==> src/rtl/i2s_master_pkg.sv <==
// ---------------------------------------------------------------------------
// i2s_master_pkg
//   Shared constants for the mono I2S transmitter: frame geometry, sample
//   width and the slot in which the sample MSB is placed.
//   Derived widths are provided so the RTL never hard-codes bit positions.
// ---------------------------------------------------------------------------
package i2s_master_pkg;

  localparam int FRAME_LEN = 256;  // CLK cycles per stereo frame
  localparam int SLOT_BITS = 32;   // BCK periods per channel half-frame
  localparam int SAMPLE_W  = 16;   // audio sample width
  localparam int MSB_SLOT  = 1;    // one-BCK delay after each LCK edge

  localparam int CNT_W  = $clog2(FRAME_LEN);  // frame counter width (8)
  localparam int SLOT_W = $clog2(SLOT_BITS);  // slot index width (5)
  localparam int IDX_W  = $clog2(SAMPLE_W);   // sample bit index width (4)

endpackage : i2s_master_pkg

==> src/rtl/i2s_master.sv <==
// ---------------------------------------------------------------------------
// i2s_master
//   Mono I2S transmitter. A free-running frame counter generates the bus
//   clocks; the sample is latched once per frame and shifted out MSB first,
//   identically on the left and right channels, one BCK after each LCK edge.
//
// Ports
//   CLK  in   1   system clock (12 MHz)
//   RST  in   1   synchronous reset, active-high
//   SMP  in  16   signed sample, captured once per frame at counter 255
//   SCK  out  1   DAC master clock, CLK/2 (or constant 0, see below)
//   BCK  out  1   bit clock, CLK/4
//   DIN  out  1   serial data, changes on the BCK falling edge
//   LCK  out  1   word select, CLK/256; 0 = left, 1 = right
//
// Configuration
//   I2S_MASTER_SCK_EN  defined   : SCK toggles at CLK/2.
//                      undefined : SCK tied to 0 (DAC with internal PLL).
// ---------------------------------------------------------------------------
module i2s_master
  import i2s_master_pkg::*;
(
  input  logic                CLK,
  input  logic                RST,
  input  logic [SAMPLE_W-1:0] SMP,
  output logic                SCK,
  output logic                BCK,
  output logic                DIN,
  output logic                LCK
);

  logic [CNT_W-1:0]    c_q,   c_d;
  logic [SAMPLE_W-1:0] smp_q, smp_d;
  logic                din_q, din_d;

  logic [SLOT_W-1:0]   slot_nxt;
  logic [IDX_W-1:0]    bit_idx;

  // Next-state logic. DIN is loaded one CLK before the BCK falling edge, so
  // the bit chosen belongs to the slot the counter is about to enter.
  always_comb begin
    c_d      = c_q + CNT_W'(1);
    smp_d    = smp_q;
    din_d    = din_q;
    slot_nxt = c_d[CNT_W-2:2];
    // Slot MSB_SLOT carries bit SAMPLE_W-1, each later slot one bit lower.
    bit_idx  = IDX_W'(MSB_SLOT + SAMPLE_W - 1 - int'(slot_nxt));

    if (c_q == CNT_W'(FRAME_LEN - 1)) begin
      smp_d = SMP;
    end

    if (c_q[1:0] == 2'b11) begin
      if ((slot_nxt >= SLOT_W'(MSB_SLOT)) &&
          (slot_nxt <  SLOT_W'(MSB_SLOT + SAMPLE_W))) begin
        din_d = smp_q[bit_idx];
      end else begin
        din_d = 1'b0;
      end
    end
  end

  // NOTE: state registers use non-blocking assignments so every register
  // samples the values from before this edge, regardless of statement order.
  always_ff @(posedge CLK) begin
    if (RST) begin
      // The sample latch is cleared too, so the frame after reset sends 0.
      c_q   <= '0;
      smp_q <= '0;
      din_q <= 1'b0;
    end else begin
      c_q   <= c_d;
      smp_q <= smp_d;
      din_q <= din_d;
    end
  end

  // All outputs come straight from registers: no path from SMP to a pin.
`ifdef I2S_MASTER_SCK_EN
  assign SCK = c_q[0];
`else
  assign SCK = 1'b0;
`endif
  assign BCK = c_q[1];
  assign LCK = c_q[CNT_W-1];
  assign DIN = din_q;

endmodule : i2s_master

==> config.mk <==
export PLATFORM = asap7
export DESIGN_NAME = i2s_master
export DESIGN_NICKNAME = d
export VERILOG_FILES = /design/src/rtl/i2s_master_pkg.sv /design/src/rtl/i2s_master.sv
export SDC_FILE = /design/constraint.sdc
export NUM_CORES = 1
export LEC_CHECK = 0
export ABC_CLOCK_PERIOD_IN_PS = 310
export BUFFER_PORTS_ARGS = -buffer_cell BUFx2_ASAP7_75t_R
export CAP_MARGIN = 20
export CORE_MARGIN = 1
export CORE_UTILIZATION = 56
export CORNER = BC
export CTS_CLUSTER_DIAMETER = 30
export DETAILED_ROUTE_END_ITERATION = 10
export PLACE_DENSITY = 0.8
export SKIP_LAST_GASP = 1
export SYNTH_ARGS = -nofsm -noshare
export SYNTH_HDL_FRONTEND = slang
export SYNTH_SLANG_ARGS = --single-unit
==> constraint.sdc <==
# times in ps, capacitances in fF
create_clock -name CLK -period 310 [get_ports CLK]
set_input_delay 77.5 -clock CLK [delete_from_list [all_inputs] [get_ports CLK]]
set_output_delay 77.5 -clock CLK [all_outputs]
set_load 5 [all_outputs]
==> metrics.md, run 1 <==
| Metric | Value |
|---|---|
| Avg Inst Size Synth | 0.142 sq um |
| FMAX | 4.09 GHz |
| Power, Total | around 210 uW |
| Final period utilization | 0.788 |
| Non-Filler Instances | 185 |
| Top Metal Used | M5 |
| RSZ-0062 raised after global routing | false |
| Leak pwr | ~0.013 uW |
| Worst EP arrival | 275 ps |
| WL M3 | 119 um |
| I/O Buffers | 20 |
| Placer Congestion | between 0.4 and 0.5 |
| Routed WL | around 270 um |
| Crit-path cells | OR3x2 > OR3x2 > OR2x2 > OR3x1 > BUFx6f > NAND2x1 > OA211x2 |
| Fin crit period | between 200 and 250 ps |
| Hold WS | approximately 47 ps |
| Routed vias | roughly 1200 |
| Top cells by count, synth | 25 x DFFHQNx1, 20 x NAND2x1, 18 x OA211x2, 10 x AND3x1, 7 x AND2x2 |
| Global-route wire length before repair | roughly 470 um |
| Max clock buf depth | 2 |
| FF+latch area | around 7.3 sq um |
| Post-Syn Instances | 127 |
| Synth Flop Type | DFFHQNx1 |
| CTS tree | done |
| Floorplan row count | 20 |
| Worst rel slew slack | 0.686 |
| Share of cells above drive strength 1 | 0.448 |
| Worst-margin pin slew | between 100 and 150 ps |
| Later-pin clock latency in the skew report | roughly 37 ps |
| M4 routed WL | around 24 um |
| Most common cell on crit path | OR3x2 |
| Top cell type's share of synthesized area | 0.404 |
| Largest net degree at the start of global routing | 29 |
| Drt wl/cell | approximately 1.5 um |
| Drt via density | roughly 6.3 |
| Post-CTS resize count | 0 |
| Die Wd | about 7.7 um |
| FILL cells | 156 |
| Dpl cells | 181 |
| CP Capture Type | flop |
| Status | complete, no violations |
| Post-route setup TNS | 0 ps |
| Critical Path RT | approximately 340 ps |
| Register area share after synthesis | 0.404 |
| Syn Std Cell Area | between 15 and 20 sq um |
| Vias in the first global route | between 1000 and 1500 |
| Power Density | ~10000 nW/um^2 |
| Ys async rst share | 0 |
| H-tree Lvls | 1 |
| DP HPWL | about 200 um |
| M2 wire length | approximately 120 um |
| Clock transition at path regs | 31 ps |
| Root cell of the clock tree | BUFx2 |
| Core Box Area | 30.3 sq um |
| Synth top area cells | DFFHQNx1 40%, OA211x2 12%, NAND2x1 9.7% |
| Final slew viol count | 0 |
| DRT iter0 DRCs | 30 |
| Multi-input gate area | 9.56 sq um |
| Max-capacitance violation count | 0 |
| Cell variety after synth | 25 |
| Max stage delay cell, worst path | DFFHQNx1 |
| Initial Utilization | 0.596 |
| # nets final | 164 |
| Mapped Nets | roughly 150 |
| Peak VDD IR | ~0.0054 V |
| Setup Skew | around 3.7 ps |
| # diodes | 0 |
| Die Y | around 7.7 um |
| DRT Pass-1 Iters | 4 |
| Warnings, synthesis | 1 |
| Post-route DRC violation count | 0 |
| Final Hold Viols | 0 |
| Crit-path max cell delay | between 50 and 60 ps |
| Post-CTS Setup Inserts | 0 |
| Num CTS Buffers | 3 |
| Die Area | between 50 and 60 sq um |
| Detail Route Antenna Nets | 0 |
| Hold buffers post-CTS | 0 |
| Worst setup SP type | flop |
| FF+latch count, synth | 25 |
| Critical path type | flop to flop |
| # setup viols final | 0 |
| Count leader, synth | DFFHQNx1 |
| IO Pins | 22 |
| Overflow after GRT | 0 |
| Layout area overhead | 12.2% |
| Total track usage | 0.0597 |
| Leading area contributor after synthesis | DFFHQNx1 |
| # clock sinks | 25 |
| CP Max Fanout | 28 |
| HP Class | input pin to flop |
[worst max-delay path, delay by kind of cell, from the launching register on]
family                 cells  cell delay (ps)
AOI/OAI and AO/OA          1               20
buffers and inverters      1               28
DFF                        1               54
and+or+nand+nor            5              129
[where the power goes]
group | internal (uW) | total [uW] | switching (uW)
logic | 17.6 | 32.3 | 14.7
clock network | 17.4 | 53.4 | 36.0
registers | 123 | 125 | 2.03
[cell families (layout without fill, tap and decap cells)]
kind of cell,Yosys count,after routing,synth area share
AND/OR/NAND/NOR,48,48,0.236
AO/OA/AOI/OAI,33,33,0.231
other,1,1,0.00242
XOR/XNOR,7,7,0.0621
flip-flops,25,25,0.404
buffers and inverters,13,31,0.0646
[flip-flops by register name, indices dropped and copies added, names as in the netlist]
name and cells:
DIN 1, smp_q 16, c_q 8
[cells in the final DEF (no fill, tap or decap), drive strengths merged]
cell,Yosys,routed
OR2,3,3
DFFHQN,25,25
OR3,6,6
AO222,1,1
OR4,1,1
AND5,1,1
TIELO,1,1
NAND2,20,20
BUF,8,26
XNOR2,2,2
AO21,4,4
AOI21,2,2
INV,5,5
AOI211,3,3
AO211,1,1
OA211,18,18
AND3,10,10
OAI21,3,3
AND2,7,7
AOI221,1,1
XOR2,5,5
[layer usage]
layer / GRT usage / vias up
M7: 0 / -
M6: 0 / 0
M5: 0.0216 / 0
M4: 0.0261 / 13
M3: 0.113 / 54
M2: 0.133 / 623
M1: - / 482
[per-stage QoR]
step	instance area (sq um)	utilization	setup WS, ps
final	20.3	0.668	65.6
after global routing	20.3	0.668	58.0
after CTS	20.3	0.668	67.1
after detailed placement	20.0	0.659	66.8
after global placement	20.0	0.659	69.2
after floorplan	18.1	-	82.3
[layout make-up]
type	instances	share of cell area
multi-input cells	88	0.472
inverters	5	0.0108
clock buffers	4	0.0144
well taps	40	0.0576
flip-flops and latches	25	0.360
repair buffers	22	0.0835
tie cells	1	0.00216
[final timing paths]
| check | slack [ps] | from | depth (start not counted) | end |
|---|---|---|---|---|
| max | 66 | c_q[1] | 7 | smp_q[8] |
| min | 47 | RST | 2 | DIN |
| max reg2reg | 66 | c_q[1] | 7 | smp_q[8] |
| min reg2reg | 48 | c_q[7] | 2 | c_q[7] |
Note: power is estimated with default switching activity, not from simulation.
==> run 2, diff against run 1 <==
- ABC_CLOCK_PERIOD_IN_PS: 310 -> 210
- CORE_UTILIZATION: 56 -> 50
- PLACE_DENSITY: 0.8 -> 0.76
- clock period: 310 -> 210 ps (I/O delays scaled with it)
==> metrics.md, run 2 (synthesis gave the netlist of run 1 again) <==
| Metric | Value |
|---|---|
| Drt wl/cell | 1.56 um (+6.6%) |
| # nets final | 180 (+9.8%) |
| Worst-margin pin slew | 102 ps (+2.12 ps) |
| Total track usage | 0.0621 (+0.00244) |
| Finished Cell Area | 22.0 sq um (+8.8%) |
| Initial Utilization | 0.536 (-0.0593) |
| Hold Path Depth | 2 (unchanged) |
| H-tree Lvls | 1 (unchanged) |
| CP Capture Type | flop |
| FF+latch area | 7.30 sq um (+0.20%) |
| Placer Congestion | 0.490 (+2.9%) |
| I/O Buffers | 20 (unchanged) |
| Power Density | 14400 nW/um^2 (+39%) |
| Post-DP Area | 21.1 sq um (+5.6%) |
| Hold Startpoint | RST |
| Status | complete, no violations |
| Root cell of the clock tree | BUFx2 |
| Setup Skew | 3.00 ps (-0.663 ps) |
| RSZ-0062 raised after global routing | true |
| Power, Total | 318 uW (+51%) |
| Die Area | 64.2 sq um (+8.8%) |
| # clock sinks | 25 (unchanged) |
| Worst setup SP type | flop |
| Crit Reg-Reg Startpoint | c_q[1] |
| Fin crit period | 207 ps (-37.8 ps) |
| DRT Pass-1 Iters | 2 (-2) |
| Num CTS Buffers | 3 (unchanged) |
| Overflow after GRT | 0 (unchanged) |
| Leak pwr | 0.0154 uW (+21%) |
| FMAX | 4.84 GHz (+18%) |
| Worst rel slew slack | 0.680 (-0.00664) |
| Reg2Reg Setup Slack | 3 ps (-62 ps) |
| Final period utilization | 0.984 (+0.196) |
| Final slew viol count | 0 (unchanged) |
| Largest register FFs | 16 (unchanged) |
| R2R depth | 7 (unchanged) |
| Top reg by flops | smp_q |
| Max clock buf depth | 2 (unchanged) |
| Detail Route Antenna Nets | 0 (unchanged) |
| IO Pins | 22 (unchanged) |
| CTS tree | done |
| Floorplan row count | 21 (+5.0%) |
| Global-route wire length before repair | 526 um (+13%) |
| FILL cells | 176 (+13%) |
| DRT iter0 DRCs | 22 (-27%) |
| # setup viols final | 0 (unchanged) |
| CP Max Fanout | 11 (-61%) |
| Clock transition at path regs | 30 ps (about the same) |
| Multi-input gate area | 9.75 sq um (+2.0%) |
| Worst r2r dst | smp_q[14] |
| Critical path type | flop to flop |
| Largest net degree at the start of global routing | 25 (-14%) |
| Vias in the first global route | 1238 (+10%) |
| Die Wd | 8.01 um (+4.3%) |
| Worst Hold End | DIN |
| Peak VDD IR | 0.00355 V (-34%) |
| Routed vias | 1280 (+9.2%) |
| HP Class | input pin to flop |
| Drt via density | 6.31 (-0.47%) |
| DP HPWL | 236 um (+17%) |
| Most frequent cells in the layout | 24 x DFFHQNx1, 24 x BUFx2, 18 x OA211x2, 17 x NAND2x1, 15 x BUFx3 |
| Later-pin clock latency in the skew report | 37 ps (about the same) |
| Die Y | 8.01 um (+4.3%) |
| Routed WL | 317 um (+17%) |
| Max-capacitance violation count | 0 (unchanged) |
| Worst EP arrival | 237 ps (-37 ps) |
| Layout area overhead | 22.0% |
| Final Hold Viols | 0 (unchanged) |
| Critical Path RT | 241 ps (-100 ps) |
| Core Box Area | 33.7 sq um (+11%) |
| # diodes | 0 (unchanged) |
| Post-route DRC violation count | 0 (unchanged) |
| Share of cells above drive strength 1 | 0.534 (+0.0859) |
[run 2: cell count changes in the layout (fill, tap and decap cells not counted), sizes merged]
| cell | change |
|---|---|
| BUF | +16 |
[run 2: worst max-delay path by stage]
stage | from | slack, ps | depth (start not counted) | to
after floorplan | c_q[1] | -16 | 8 | smp_q[10]
after global placement | c_q[1] | 7 | 7 | smp_q[7]
after detailed placement | c_q[1] | 3 | 7 | DIN
after CTS | c_q[0] | 1 | 8 | DIN
after global routing | c_q[1] | -3 | 7 | smp_q[3]
final | c_q[1] | 3 | 7 | smp_q[14]
[run 2: cell type report]
| class | count | area share |
|---|---|---|
| timing repair buffer | 38 | 0.146 |
| tie | 1 | 0.00198 |
| multi-input combinational | 88 | 0.442 |
| inverter | 5 | 0.00992 |
| sequential | 25 | 0.331 |
| clock buffer | 4 | 0.0132 |
| tap | 42 | 0.0556 |
[run 2: what timing repair did]
action,CTS,global route
endpoints found under the setup margin,1,6
hold buffers,0,0
endpoints found under the hold margin,0,0
gates cloned,0,1
resized for setup,1,3
pin swaps,0,2
setup buffers,0,5
[run 2: where the power goes]
| part | internal, uW | switching [uW] |
|---|---|---|
| logic | 31.2 | 25.5 |
| registers | 181 | 1.16 |
| clock network | 25.6 | 53.0 |
| total | 238 | 79.7 |
[run 2: stage by stage]
stage               cells   util  setup WS [ps]  hold slack, ps  TNS [ps]
detailed placement    193  0.626           3.42            48.0         0
floorplan             127      -          -15.7            46.4      -220
finish                203  0.655           3.40            20.8         0
CTS                   197  0.637           1.05            21.6         0
global placement      193  0.626           6.69            47.5         0
global route          203  0.655          -2.56            21.7     -22.7
[run 2: critical path, cell delays in order, from the launching register on]
cell and delay, ps:
DFFHQNx2 46, OR3x2 27, OR3x2 26, OR2x2 19
OR3x2 27, BUFx3 24, NAND2x1 10, OA211x2 20
[run 2: layer usage]
layer | wire, um | GRT usage | vias to the layer above
M7 | 0 | 0 | -
M6 | 0 | 0 | 0
M5 | 15 | 0.0257 | 0
M4 | 25 | 0.0258 | 15
M3 | 154 | 0.123 | 63
M2 | 122 | 0.129 | 688
M1 | - | - | 514
==> run 3, diff against run 2 <==
- RECOVER_POWER: not set -> 50
- SKIP_LAST_GASP: 1 -> not set
==> metrics.md, run 3 (synthesis gave the netlist of run 1 again) <==
| Metric | Value |
|---|---|
| Status | complete, no violations |
| Internal Power | 238 uW (about the same) |
| Global-route wire length before repair | 526 um (unchanged) |
| Placer Congestion | 0.490 (unchanged) |
| IO Pins | 22 (unchanged) |
| Overflow after GRT | 0 (unchanged) |
| Drt wl/cell | 1.57 um (+0.63%) |
| Largest net degree at the start of global routing | 25 (unchanged) |
| Sequential share of power | 0.574 (about the same) |
| Multi-input gate area | 9.75 sq um (unchanged) |
| # clock sinks | 25 (unchanged) |
| Max-capacitance violation count | 0 (unchanged) |
| Vias in the first global route | 1238 (unchanged) |
| DP HPWL | 236 um (unchanged) |
| Worst EP arrival | 238 ps (about the same) |
| Critical Path RT | 241 ps (about the same) |
| Fin crit period | 207 ps (+0.135 ps) |
| FILL cells | 176 (unchanged) |
| DRT Pass-1 Iters | 2 (unchanged) |
| Later-pin clock latency in the skew report | 37 ps (about the same) |
| R2R depth | 7 (unchanged) |
| Floorplan row count | 21 (unchanged) |
| Most frequent cells in the layout | 24 x DFFHQNx1, 24 x BUFx2, 18 x OA211x2, 17 x NAND2x1, 15 x BUFx3 |
| # diodes | 0 (unchanged) |
| Final slew viol count | 0 (unchanged) |
| CTS tree | done |
| Hold buffers post-CTS | 0 (unchanged) |
| Max clock buf depth | 2 (unchanged) |
| FMAX | 4.84 GHz (about the same) |
| M2 usage | 0.129 (unchanged) |
| Routed vias | 1273 (-0.55%) |
| Crit Reg-Reg Startpoint | c_q[1] |
| Initial Utilization | 0.536 (unchanged) |
| Worst r2r dst | smp_q[14] |
| Clk pwr share | 0.248 (about the same) |
| Grt peak-use layer | M2 |
| Core Util, Final | 0.655 (unchanged) |
| Core Box Area | 33.7 sq um (unchanged) |
| Top reg by flops | smp_q |
| Critical path type | flop to flop |
| Die Area | 64.2 sq um (unchanged) |
| Combinational Power Share | 0.178 (about the same) |
| Detail Route Antenna Nets | 0 (unchanged) |
| Worst setup SP type | flop |
| Worst-margin pin slew | 103 ps (+0.305 ps) |
| Leak pwr | 0.0154 uW (unchanged) |
| Total track usage | 0.0621 (unchanged) |
| Worst rel slew slack | 0.679 (-0.000953) |
| M4 usage | 0.0258 (unchanged) |
| Largest register FFs | 16 (unchanged) |
| Die Y | 8.01 um (unchanged) |
| Reg2Reg Setup Slack | 3 ps (about the same) |
| Peak VDD IR | 0.00355 V (about the same) |
| Clock transition at path regs | 30 ps (about the same) |
| Post-route setup TNS | 0 ps (unchanged) |
| Routed WL | 319 um (+0.63%) |
| Net Sw Power | 79.8 uW (+0.13%) |
| Root cell of the clock tree | BUFx2 |
| Hold Startpoint | RST |
| # setup viols final | 0 (unchanged) |
| Num CTS Buffers | 3 (unchanged) |
| Crit path to | smp_q[14] |
| RSZ-0062 raised after global routing | true |
| CP Max Fanout | 11 (unchanged) |
| Hold WS | 20.7 ps (-0.143 ps) |
| H-tree Lvls | 1 (unchanged) |
| HP Class | input pin to flop |
| Layout area overhead | 22.0% (unchanged) |
| Share of cells above drive strength 1 | 0.534 (unchanged) |
| I/O Buffers | 20 (unchanged) |
| M3 Usage GRT | 0.123 (unchanged) |
| FF+latch area | 7.30 sq um (unchanged) |
| Drt via density | 6.27 (-0.55%) |
| Final period utilization | 0.984 (about the same) |
| Post-route DRC violation count | 0 (unchanged) |
| Final Hold Viols | 0 (unchanged) |
| # nets final | 180 (unchanged) |
| DRT iter0 DRCs | 20 (-9.1%) |
| Net Sw Frac | 0.251 (+0.000252) |
| CP Capture Type | flop |
| Power Density | 14400 nW/um^2 (about the same) |
| Setup Skew | 3.00 ps (+0.00326 ps) |
| Die Wd | 8.01 um (unchanged) |
| Worst setup path start | c_q[1] |
-- run 3: cell counts in the layout (fill, tap and decap cells not counted) --
No cell type changed its count.
-- run 3: what timing repair did --
| action | CTS | global route |
|---|---|---|
| gates cloned | 0 | 1 |
| hold endpoints to repair | 0 | 0 |
| gates resized for setup | 1 | 3 |
| endpoints found under the setup margin | 1 | 6 |
| setup buffers | 0 | 5 |
| pin swaps | 0 | 2 |
-- run 3: critical path: stages, from the launching register on --
cell and delay (ps):
DFFHQNx2 46, OR3x2 27, OR3x2 26, OR2x2 19, OR3x2 28, BUFx3 25, NAND2x1 10, OA211x2 20
-- run 3: worst min path at each step --
stage / cells after the start / slack (ps) / end
floorplan: 2 / 46 / c_q[7]
global placement: 2 / 47 / c_q[7]
detailed placement: 2 / 48 / c_q[7]
CTS: 2 / 22 / DIN
global route: 2 / 22 / DIN
finish: 2 / 21 / DIN
-- run 3: through the flow --
step           total power, uW  setup WS (ps)  area, sq um  std cells
5_1_grt                    324          -2.56         22.0        203
6_report                   318           3.27         22.0        203
3_5_place_dp               243           3.42         21.1        193
3_3_place_gp               242           6.69         21.1        193
2_1_floorplan              229          -15.7         18.3        127
4_1_cts                    316           1.05         21.4        197
-- run 3: cell type report --
| class | instances | share of cell area |
|---|---|---|
| multi-input cells | 88 | 0.442 |
| flip-flops and latches | 25 | 0.331 |
| repair buffers | 38 | 0.146 |
| well taps | 42 | 0.0556 |
| clock buffers | 4 | 0.0132 |
| inverters | 5 | 0.00992 |
| tie cells | 1 | 0.00198 |
-- run 3: power groups by stage --
stage	Combinational (uW)	Clock, uW	Sequential, uW
global placement	52.7	0	189
finish	56.6	78.8	182
global route	59.1	82.7	182
CTS	54.2	79.3	182
floorplan	37.9	0	191
detailed placement	53.6	0	189
-- run 3: layer usage --
metal / up-vias / wire length (um)
M6: 0 / 0
M4: 16 / 24
M5: 0 / 16
M1: 514 / -
M2: 683 / 124
M3: 60 / 154
M7: - / 0
